===== config.mk =====
export PLATFORM = ihp-sg13g2
export DESIGN_NAME = td4_cpu_flat
export DESIGN_NICKNAME = d
export VERILOG_FILES = /design/src/rtl/td4_cpu_if.sv /design/src/rtl/td4_cpu.sv /design/src/flat_wrapper.sv
export SDC_FILE = /design/constraint.sdc
export NUM_CORES = 1
export LEC_CHECK = 0
export BUFFER_PORTS_ARGS = -buffer_cell sg13g2_buf_2
export CAP_MARGIN = 5
export CORE_AREA = 20 20 83 86
export DETAILED_ROUTE_END_ITERATION = 12
export DIE_AREA = 0 0 103 106
export HOLD_SLACK_MARGIN = 0.05
export PLACE_DENSITY = 0.55
export SLEW_MARGIN = 5
export SYNTH_ARGS = -nofsm -noshare
export SYNTH_HDL_FRONTEND = slang
export SYNTH_SLANG_ARGS = --single-unit

===== constraint.sdc =====
create_clock -name clk -period 0.9 [get_ports clk]
set_clock_uncertainty 0.2 [all_clocks]
set_input_delay 0.135 -clock clk [delete_from_list [all_inputs] [get_ports clk]]
set_output_delay 0.135 -clock clk [all_outputs]
set_load 0.03 [all_outputs]

===== src/rtl/td4_cpu_if.sv =====
// Board-side bus of the TD4 CPU: program-store address/opcode plus switches and LEDs.
interface td4_cpu_if;
  logic       addr;
  logic [3:0] data;
  logic [3:0] switch;
  logic [3:0] led;

  modport master (output addr, output led, input data, input switch);
  modport slave  (input addr, input led, output data, output switch);
endinterface


===== src/rtl/td4_cpu.sv =====
// TD4-style 4-bit accumulator CPU: one opcode per clock through a single adder.
module td4_cpu (
  input  logic       clk,
  input  logic       n_rst,
  td4_cpu_if.master  bus
);
  localparam logic [3:0] IM = 4'b0000;

  logic [3:0] a, b, out_q, pc;
  logic       c;
  logic [3:0] src;
  logic [4:0] sum;
  logic       write_a, write_b, write_o, jump;

  always_comb begin
    src     = '0;
    write_a = 1'b0;
    write_b = 1'b0;
    write_o = 1'b0;
    jump    = 1'b0;
    case (bus.data)
      4'b0000: begin src = a;          write_a = 1'b1; end
      4'b0001: begin src = b;          write_a = 1'b1; end
      4'b0010: begin src = bus.switch; write_a = 1'b1; end
      4'b0011: begin src = IM;         write_a = 1'b1; end
      4'b0100: begin src = a;          write_b = 1'b1; end
      4'b0101: begin src = b;          write_b = 1'b1; end
      4'b0110: begin src = bus.switch; write_b = 1'b1; end
      4'b0111: begin src = IM;         write_b = 1'b1; end
      4'b1001: begin src = b;          write_o = 1'b1; end
      4'b1011: begin src = IM;         write_o = 1'b1; end
      // JNC tests the carry left by the previous instruction
      4'b1110: begin src = IM;         jump = ~c;      end
      4'b1111: begin src = IM;         jump = 1'b1;    end
      default: ;
    endcase
    sum = {1'b0, src} + {1'b0, IM};
  end

  always_ff @(posedge clk or negedge n_rst) begin
    if (!n_rst) begin
      a     <= '0;
      b     <= '0;
      out_q <= '0;
      pc    <= '0;
      c     <= 1'b0;
    end else begin
      if (write_a) a     <= sum[3:0];
      if (write_b) b     <= sum[3:0];
      if (write_o) out_q <= sum[3:0];
      pc <= jump ? sum[3:0] : pc + 4'd1;
      c  <= sum[4];
    end
  end

  assign bus.led  = out_q;
  assign bus.addr = pc[0];
endmodule


===== src/flat_wrapper.sv =====
// flat-port wrapper written by rule: the top's interface ports become plain ports
module td4_cpu_flat 
  (clk, n_rst, bus_addr, bus_led, bus_data, bus_switch);
  td4_cpu_if bus_i ();
  input  logic clk;
  input  logic n_rst;
  output wire logic [$bits(bus_i.addr)-1:0] bus_addr;
  output wire logic [$bits(bus_i.led)-1:0] bus_led;
  input wire logic [$bits(bus_i.data)-1:0] bus_data;
  input wire logic [$bits(bus_i.switch)-1:0] bus_switch;
  assign bus_addr = bus_i.addr;
  assign bus_led = bus_i.led;
  assign bus_i.data = bus_data;
  assign bus_i.switch = bus_switch;
  td4_cpu u_core (.clk(clk), .n_rst(n_rst), .bus(bus_i));
endmodule

==> summary.md, run 1 <==
| Metric | Value |
|---|---|
| Area grow syn2layout | 25.2% |
| Final #Nets | 113 |
| Reg area | 637 sq um |
| WL/cell | 21.2 um |
| Multi-input gate area | 483 sq um |
| Endpoint class of the critical path | asynchronous set/reset pin |
| Status | complete, no violations |
| Core region area | 3770 sq um |
| Well Taps | 0 |
| Grt total ovfl | 0 |
| Worst slack, placed | -0.0834 ns |
| Initial core utilization | 30.9% |
| Wl on Metal2 | 1.05 mm |
| Slew HR | 92.5% |
| Site Rows | 16 |
| Mapped Cells | 70 |
| # IOs | 15 |
| Placed cell area | 1400 sq um |
| Global-route wire length before repair | 3.71 mm |
| Hold depth | 5 |
| Mean cell area of the mapped netlist | 16.7 sq um |
| Count of different cell masters after synthesis | 21 |
| Clock-pin slew on the worst setup and hold paths | 0.08 ns |
| Number of global-route vias before repair | 674 |
| RSZ-0062 raised after global routing | no |
| Port buffer count | 14 |
| Yosys warns | 1 |
| Cells along the critical path | dlygate4sd3_1 -> buf_2 -> buf_8 |
| CP Data Required Time | 0.75 ns |
| Grt Metal3 use | 5.66% |
| Final Hold Fails | 0 |
| Hold Path Class | in -> reg |
| Leak | 153 nW |
| Iter 0 DRT Violations | 35 |
| Gr usage total | 3.08% |
| Minimum period implied by the final worst setup slack | 0.878 ns |
| H-tree depth | 1 |
| Largest net degree at the start of global routing | 9 |
| Hold endpoint | u_core.b[0] |
| Setup Viol. Count Final | 0 |
| Reg2Reg Setup Slack | 0.08 ns |
| FILL cells | 235 |
| N_diodes | 0 |
| Finished layout cell area | 1460 sq um |
| Critical path type | in -> async |
| GR Util Metal4 | 0% |
| Final Cycle Share | 97.6% |
| Peak fanout along the critical path | 8 |
| Hold Startpoint | bus_switch[0] |
| Slew Viols, Final | 0 |
| Post-Syn Nets | 80 |
| Worst-Skew Late Latency | 0.17 ns |
| Metal3 routed WL | 1.11 mm |
| Hpwl dp | 1.80 mm |
| Post-route ant nets | 0 |
| Max-cap viol count | 0 |
| Worst reg2reg path depth | 4 |
| Placed cells | 96 |
| Metal4 Wirelength | 1 um |
| Slowest CP cell | dlygate4sd3_1 |
| CTS max path bufs | 2 |
| Max-fanout violation count | 0 |
| WL final | 2.16 mm |
| Critical path data arrival time | 0.73 ns |
| Register bit total from synthesis | 13 |
| R2R Path Start | u_core.b[0] |
| Hold Buf Count CTS | 1 |
| Peak Freq | 1140 MHz |
| Busiest grt layer | Metal2 |
| Layout cell share with drive strength beyond 1 | 26.5% |
| Die width | 103 um |
| Root Driver | buf_2 |
| Seq/Total Area, Yosys | 54.6% |
| Vias post-DR | 590 |
| Non-filler cells, final | 102 |
| Die area | 10900 sq um |
| Fin util | 38.7% |
| CP Launch Type | input pin |
| Die height | 106 um |
| Peak VDD IR | 0.0117 V |
| Slew of the pin with the lowest slew margin | 0.188 ns |
| Netlist area before placement | 1170 sq um |
| Initial antenna violation count | 0 |
| R2R Path End | u_core.a[0] |
| Pwr Total | 1.35 mW |
| CTS tree | built |
| Clock sink total | 13 |
| Number of remaining DRC errors | 0 |
| Pwr/cell area | 926 nW/um^2 |
| CP max stage delay | 0.34 ns |
| Final worst slack | 0.0219 ns |
| Vias per inst | 5.78 |
| Metal2 Use GR | 6.80% |
| TritonCTS Buffers | 3 |
| Final RePlAce weighted congestion | 0.509 |
| Initial DRT Pass Iterations | 4 |
==> cells by family after synthesis <==
group | share of synthesized area, %
AOI/OAI and AO/OA | 20.7
buffers and inverters | 4.36
DFF | 54.6
and+or+nand+nor | 20.4
==> cell usage after synthesis (all sizes together) <==
cell type  number  share of area [%]
a21o            3                3.3
a21oi           3                2.3
a221oi          1                1.2
a22oi           4                3.7
and2            4                3.3
buf             2                2.0
dfrbpq         13                 55
inv             5                2.3
nand2           3                1.9
nand2b          1               0.78
nand3           1               0.78
nand3b          1                1.1
nor2            4                2.8
nor2b           7                5.8
nor3            4                3.1
o21ai          13                 10
or2             1               0.93
==> worst max-delay path, delay by kind of cell <==
family,cells,cell delay [ns]
buffers and inverters,3,0.58
==> layer usage <==
layer / vias up / share of wire, %
Metal1: 315 / -
Metal2: 273 / 49
Metal3: 2 / 51
Metal4: 0 / 0.046
Metal5: - / 0
==> per-stage QoR <==
| stage | hold slack (ns) | setup TNS [ns] |
|---|---|---|
| after detailed placement | 0.0432 | -0.542 |
| final | 0.0126 | 0 |
| after global placement | 0.0347 | -0.481 |
| after global routing | 0.0200 | 0 |
| after floorplan | 0.0164 | 0 |
| after CTS | 0.00864 | 0 |
==> worst max-delay path by stage <==
stage / start / endpoint / slack [ns]
2_1_floorplan: bus_data[2] / u_core.a[0] / 0.1
3_3_place_gp: bus_data[2] / u_core.a[0] / -0.07
3_5_place_dp: bus_data[2] / u_core.a[0] / -0.08
4_1_cts: n_rst / u_core.bus.led[2] / 0.02
5_1_grt: u_core.b[0] / u_core.a[0] / 0.008
6_report: n_rst / u_core.pc[0] / 0.02
==> report_power, final <==
| group | total (mW) | switching [mW] | internal, mW |
|---|---|---|---|
| combinational | 0.227 | 0.119 | 0.108 |
| sequential | 0.940 | 0.0313 | 0.909 |
| clock | 0.186 | 0.116 | 0.0704 |
| total | 1.35 | 0.266 | 1.09 |
==> registers in the layout, indices dropped and copies added, names as in the netlist <==
name / flops
u_core.a: 4
u_core.b: 4
u_core.bus.led: 4
u_core.pc: 1
==> final cells by class <==
class,instances,share of cell area [%]
clock inverters,1,0.373
flip-flops and latches,13,43.6
inverters,5,1.86
clock buffers,3,1.86
multi-input cells,50,33.0
repair buffers,30,19.3
==> placed cells by master, fill, tap and decap left out, types with 3 or more instances in the layout <==
| master | synthesis | routed |
|---|---|---|
| a22oi_1 | 4 | 4 |
| nand2_1 | 3 | 3 |
| a21oi_1 | 3 | 3 |
| nor3_1 | 4 | 4 |
| buf_1 | 0 | 10 |
| nor2b_1 | 6 | 6 |
| and2_1 | 3 | 3 |
| inv_1 | 5 | 6 |
| o21ai_1 | 13 | 13 |
| a21o_1 | 3 | 3 |
| buf_2 | 1 | 20 |
| dfrbpq_1 | 13 | 13 |
==> what timing repair did <==
action,in CTS,in global routing
setup buffers,0,1
hold endpoints to repair,10,3
gates resized for setup,0,1
endpoints found under the setup margin,0,1
Power figures use the tool's default switching activity.
==> inputs of run 2 (changes only) <==
clock period = 1 ns   (was 0.9 ns; I/O delays follow)
==> run 2 against run 1 <==
Against the previous run:
- count of clock-buffer cells in the layout is the same
- utilization shrank 0.53 points
- critical path depth grew 1
- power shrank 10%
- flip-flop and latch count is the same
- global-route usage grew 0.058 points
- design area shrank 1.4%
- non-clock buffer count shrank 5
- via count shrank 1.5%
- hold slack gained 0.044 ns
- largest cell class unchanged
==> summary.md, run 2 (synthesized netlist as in run 1, its figures left out) <==
| Metric | Value |
|---|---|
| Die area | 10900 sq um (unchanged) |
| Clock-pin slew on the worst setup and hold paths | 0.07 ns (about the same) |
| N_diodes | 0 (unchanged) |
| Status | complete, no violations |
| Peak fanout along the critical path | 4 (-4) |
| Peak Freq | 1070 MHz |
| Well Taps | 0 (unchanged) |
| Finished layout cell area | 1440 sq um (-1.4%) |
| Placed cell area | 1360 sq um (-3.0%) |
| Wl on Metal2 | 995 um (-5.2%) |
| Pwr/cell area | 842 nW/um^2 (-9.1%) |
| Site Rows | 16 (unchanged) |
| Non-filler cells, final | 97 (-4.9%) |
| Metal3 routed WL | 1.10 mm (-1.3%) |
| CP Data Required Time | 0.85 ns (+0.10 ns) |
| Gr usage total | 3.14% (+0.058 points) |
| Post-route ant nets | 0 (unchanged) |
| Pwr Total | 1.21 mW (-10%) |
| Die width | 103 um (unchanged) |
| Setup Viol. Count Final | 0 (unchanged) |
| Clock sink total | 13 (unchanged) |
| Slew of the pin with the lowest slew margin | 0.191 ns (+0.00330 ns) |
| Max-cap viol count | 0 (unchanged) |
| CTS tree | built |
| H-tree depth | 1 (unchanged) |
| Layout cell share with drive strength beyond 1 | 24.7% (-1.7 points) |
| Minimum period implied by the final worst setup slack | 0.935 ns |
| Area grow syn2layout | 23.5% |
| Initial core utilization | 30.9% (unchanged) |
| Number of remaining DRC errors | 0 (unchanged) |
| Endpoint class of the critical path | flip-flop |
| Most frequent cells in the layout | 17 x buf_2, 13 x o21ai_1, 13 x dfrbpq_1, 6 x nor2b_1, 6 x inv_1 |
| Core region area | 3770 sq um (unchanged) |
| Metal4 Wirelength | 63 um (+6200%) |
| Hpwl dp | 1.70 mm (-6.0%) |
| Final RePlAce weighted congestion | 0.503 (-1.0%) |
| CTS max path bufs | 2 (unchanged) |
| Initial antenna violation count | 0 (unchanged) |
| Leak | 151 nW (-1.1%) |
| Slew HR | 92.4% (-0.13 points) |
| Port buffer count | 14 (unchanged) |
| WL/cell | 22.2 um (+4.9%) |
| Fin util | 38.2% (-0.53 points) |
| RSZ-0062 raised after global routing | no |
| Slew Viols, Final | 0 (unchanged) |
| Root Driver | buf_2 |
| Placed cells | 90 (-6.3%) |
| Hold Path Class | reg -> reg |
| CP Launch Type | input pin |
| Vias per inst | 5.99 (+3.6%) |
| # IOs | 15 (unchanged) |
| Worst-Skew Late Latency | 0.17 ns (about the same) |
| Final TNS setup | 0 ns (unchanged) |
| Final #Nets | 108 (-4.4%) |
| Critical path type | in -> reg |
| Final Cycle Share | 93.5% |
| FILL cells | 247 (+5.1%) |
| Commonest non-fill, non-tap cell in the layout | buf_2 |
| Critical path data arrival time | 0.79 ns (+0.06 ns) |
| WL final | 2.16 mm (-0.28%) |
| Number of global-route vias before repair | 614 (-8.9%) |
| Vias post-DR | 581 (-1.5%) |
| Iter 0 DRT Violations | 40 (+14%) |
| CTS resizes | 0 (unchanged) |
| Final Hold Fails | 0 (unchanged) |
| Initial DRT Pass Iterations | 4 (unchanged) |
| TritonCTS Buffers | 3 (unchanged) |
| Peak VDD IR | 0.00233 V (-80%) |
| Global-route wire length before repair | 3.69 mm (-0.59%) |
| Largest net degree at the start of global routing | 9 (unchanged) |
| Die height | 106 um (unchanged) |
| Max-fanout violation count | 0 (unchanged) |
| Grt total ovfl | 0 (unchanged) |
-- run 2: final timing paths --
path                               from                 to  slack [ns]  depth (start not counted)
min in group asynchronous         n_rst        u_core.a[1]        0.38                          2
setup / recovery            bus_data[0]        u_core.a[1]        0.06                          4
max in group asynchronous         n_rst  u_core.bus.led[0]        0.10                          3
hold reg to reg            u_core.pc[0]       u_core.pc[0]        0.06                          1
hold / removal             u_core.pc[0]       u_core.pc[0]        0.06                          1
setup reg to reg            u_core.b[0]        u_core.a[0]        0.18                          4
-- run 2: layout make-up --
cell class	instances	area [sq um]	area share (%)
flip-flops and latches	13	637	44.2
multi-input cells	50	479	33.2
repair buffers	25	265	18.4
clock buffers	3	27.2	1.89
inverters	5	27.2	1.89
clock inverters	1	5.44	0.378
-- run 2: repair_timing --
item | in CTS | in global routing
hold buffers | 3 | 0
setup buffers | 0 | 0
endpoints found under the setup margin | 0 | 0
endpoints found under the hold margin | 9 | 0
-- run 2: worst max-delay path, stage by stage --
cell and delay, ns:
buf_2 0.07, dlygate4sd3_1 0.38, buf_1 0.09, o21ai_1 0.10
-- run 2: layer usage --
metal | part of all wire, % | track usage (%) | vias to the layer above
Metal3 | 51 | 5.40 | 13
Metal5 | 0 | 0 | -
Metal2 | 46 | 7.45 | 260
Metal4 | 2.9 | 0 | 0
Metal1 | - | - | 308
-- run 2: per-stage QoR --
stage,hold WS (ns),setup slack (ns)
CTS,0.0508,0.0610
floorplan,0.0314,0.180
global placement,0.0360,0.0215
global route,0.0592,0.0276
finish,0.0566,0.0646
detailed placement,0.0381,0.00763
-- run 2: power by group --
| group | total (mW) | internal, mW | switching (mW) |
|---|---|---|---|
| combinational | 0.201 | 0.0950 | 0.106 |
| sequential | 0.846 | 0.818 | 0.0274 |
| clock | 0.166 | 0.0633 | 0.103 |
| total | 1.21 | 0.976 | 0.236 |
==> inputs of run 3 (changes only) <==
RECOVER_POWER = 25   (was not set)
SKIP_LAST_GASP = 1   (was not set)
==> run 3 against run 2 <==
Against the previous run:
- combinational power barely moved
- hold slack unchanged
- die area is the same
- maximum frequency unchanged
- first-iteration DRC count is the same
- sequential share of layout area grew 0.056 points
- clock power about the same
- routed wire length shrank 0.32%
- setup slack stayed put
- critical path type unchanged
==> summary.md, run 3 (synthesized netlist as in run 1, its figures left out) <==
| Metric | Value |
|---|---|
| Number of remaining DRC errors | 0 (unchanged) |
| Worst slack, placed | 0.00763 ns (unchanged) |
| N_diodes | 0 (unchanged) |
| Layout cell share with drive strength beyond 1 | 22.7% (-2.1 points) |
| CP Launch Type | input pin |
| Root Driver | buf_2 |
| Worst-Skew Late Latency | 0.17 ns (about the same) |
| Vias per inst | 5.99 (unchanged) |
| Critical path data arrival time | 0.79 ns (about the same) |
| # IOs | 15 (unchanged) |
| Core region area | 3770 sq um (unchanged) |
| R2R Path Start | u_core.b[0] |
| Post-route ant nets | 0 (unchanged) |
| Final worst slack | 0.0646 ns (unchanged) |
| Minimum period implied by the final worst setup slack | 0.935 ns (unchanged) |
| Buf/Inv on CP | 3 (unchanged) |
| Slew of the pin with the lowest slew margin | 0.191 ns (unchanged) |
| CTS resizes | 0 (unchanged) |
| WHS | 0.0566 ns (unchanged) |
| Hold Path Class | reg -> reg |
| Most frequent cells in the layout | 16 x buf_2, 13 x o21ai_1, 13 x dfrbpq_1 |
| Worst reg2reg path depth | 4 (unchanged) |
| Critical path type | in -> reg |
| CP max stage delay | 0.38 ns (about the same) |
| Final #Nets | 108 (unchanged) |
| CTS max path bufs | 2 (unchanged) |
| WL/cell | 22.2 um (-0.32%) |
| Number of global-route vias before repair | 614 (unchanged) |
| Well Taps | 0 (unchanged) |
| CP Data Required Time | 0.85 ns (about the same) |
| Area grow syn2layout | 23.3% |
| Slew HR | 92.4% (unchanged) |
| TritonCTS Buffers | 3 (unchanged) |
| FILL cells | 248 (+0.40%) |
| WL final | 2.15 mm (-0.32%) |
| Final RePlAce weighted congestion | 0.503 (unchanged) |
| Setup Viol. Count Final | 0 (unchanged) |
| Clock sink total | 13 (unchanged) |
| CP top delay family | buffers and inverters |
| Peak VDD IR | 0.00309 V (+33%) |
| R2R Path End | u_core.a[0] |
| Status | complete, no violations |
| Non-filler cells, final | 97 (unchanged) |
| CTS tree | built |
| Final TNS setup | 0 ns (unchanged) |
| Peak fanout along the critical path | 4 (unchanged) |
| Global-route wire length before repair | 3.69 mm (unchanged) |
| Cells along the critical path | buf_2 -> dlygate4sd3_1 -> buf_1 -> o21ai_1 |
| Placed cells | 90 (unchanged) |
| Hpwl dp | 1.70 mm (unchanged) |
| Largest net degree at the start of global routing | 9 (unchanged) |
| Worst Setup EP | u_core.a[1] |
| Gr usage total | 3.14% (unchanged) |
| Grt total ovfl | 0 (unchanged) |
| Pwr/cell area | 842 nW/um^2 (about the same) |
| Commonest non-fill, non-tap cell in the layout | buf_2 |
| Peak Freq | 1070 MHz (unchanged) |
| Slowest CP cell | dlygate4sd3_1 |
| Port buffer count | 14 (unchanged) |
| Clock-pin slew on the worst setup and hold paths | 0.07 ns (about the same) |
| Site Rows | 16 (unchanged) |
| RSZ-0062 raised after global routing | no |
| Initial antenna violation count | 0 (unchanged) |
| Initial DRT Pass Iterations | 4 (unchanged) |
| Reg2Reg Setup Slack | 0.18 ns (about the same) |
| Iter 0 DRT Violations | 40 (unchanged) |
| H-tree depth | 1 (unchanged) |
| Reg area | 637 sq um (unchanged) |
| WP depth | 4 (unchanged) |
| Vias post-DR | 581 (unchanged) |
| Max-fanout violation count | 0 (unchanged) |
| Die area | 10900 sq um (unchanged) |
| Max-cap viol count | 0 (unchanged) |
| Endpoint class of the critical path | flip-flop |
| Final Hold Fails | 0 (unchanged) |
| Initial core utilization | 30.9% (unchanged) |
| Leak | 151 nW (-0.13%) |
| Critical Path Start | bus_data[0] |
| Die height | 106 um (unchanged) |
| Slew Viols, Final | 0 (unchanged) |
| Final Cycle Share | 93.5% (unchanged) |
| Die width | 103 um (unchanged) |
| Multi-input gate area | 479 sq um (unchanged) |
==> run 3: cell types whose count changed in the layout (fill, tap and decap cells not counted) <==
| cell | previous run | this run |
|---|---|---|
| dlygate4sd1_1 | 0 | 1 |
| buf_4 | 2 | 1 |
| buf_1 | 5 | 6 |
| buf_2 | 17 | 16 |
==> run 3: worst min-delay path by stage <==
stage / start / to / slack [ns] / cells past startpoint
global placement: u_core.pc[0] / u_core.pc[0] / 0.04 / 1
floorplan: bus_data[0] / u_core.a[1] / 0.03 / 1
global route: bus_switch[2] / u_core.a[2] / 0.06 / 4
CTS: bus_data[2] / u_core.pc[0] / 0.05 / 3
finish: u_core.pc[0] / u_core.pc[0] / 0.06 / 1
detailed placement: u_core.pc[0] / u_core.pc[0] / 0.04 / 1
==> run 3: where the power goes <==
group | switching (mW) | internal, mW
sequential | 0.0274 | 0.818
clock | 0.103 | 0.0633
combinational | 0.106 | 0.0941
==> run 3: per-layer routing <==
layer | vias up | GRT usage (%) | wire [um]
Metal5 | - | 0 | 0
Metal3 | 13 | 5.40 | 1100
Metal1 | 308 | - | -
Metal4 | 0 | 0 | 63
Metal2 | 260 | 7.45 | 992
==> run 3: per-stage QoR <==
step                util (%)  power [mW]  area, sq um
floorplan                  -       0.976         1170
global placement        36.0        1.05         1360
detailed placement      36.0        1.06         1360
CTS                     38.2        1.22         1440
global route            38.1        1.27         1440
finish                  38.1        1.21         1440
==> run 3: worst register-to-register path: cells and delay by family, from the launching register on <==
family,cells,stage delay [ns]
AO/OA/AOI/OAI,2,0.19
buffers and inverters,1,0.05
flip-flops,1,0.20
AND/OR/NAND/NOR,1,0.06
==> run 3: what timing repair did <==
item,4_1_cts,5_1_grt
hold endpoints to repair,9,0
hold buffers,3,0
setup buffers,0,0
endpoints found under the setup margin,0,0
==> run 3: final cells by class <==
class | count | area share (%)
Sequential cell | 13 | 44.3
Multi-Input combinational cell | 50 | 33.3
Timing Repair Buffer | 25 | 18.3
Clock buffer | 3 | 1.89
Inverter | 5 | 1.89
Clock inverter | 1 | 0.378
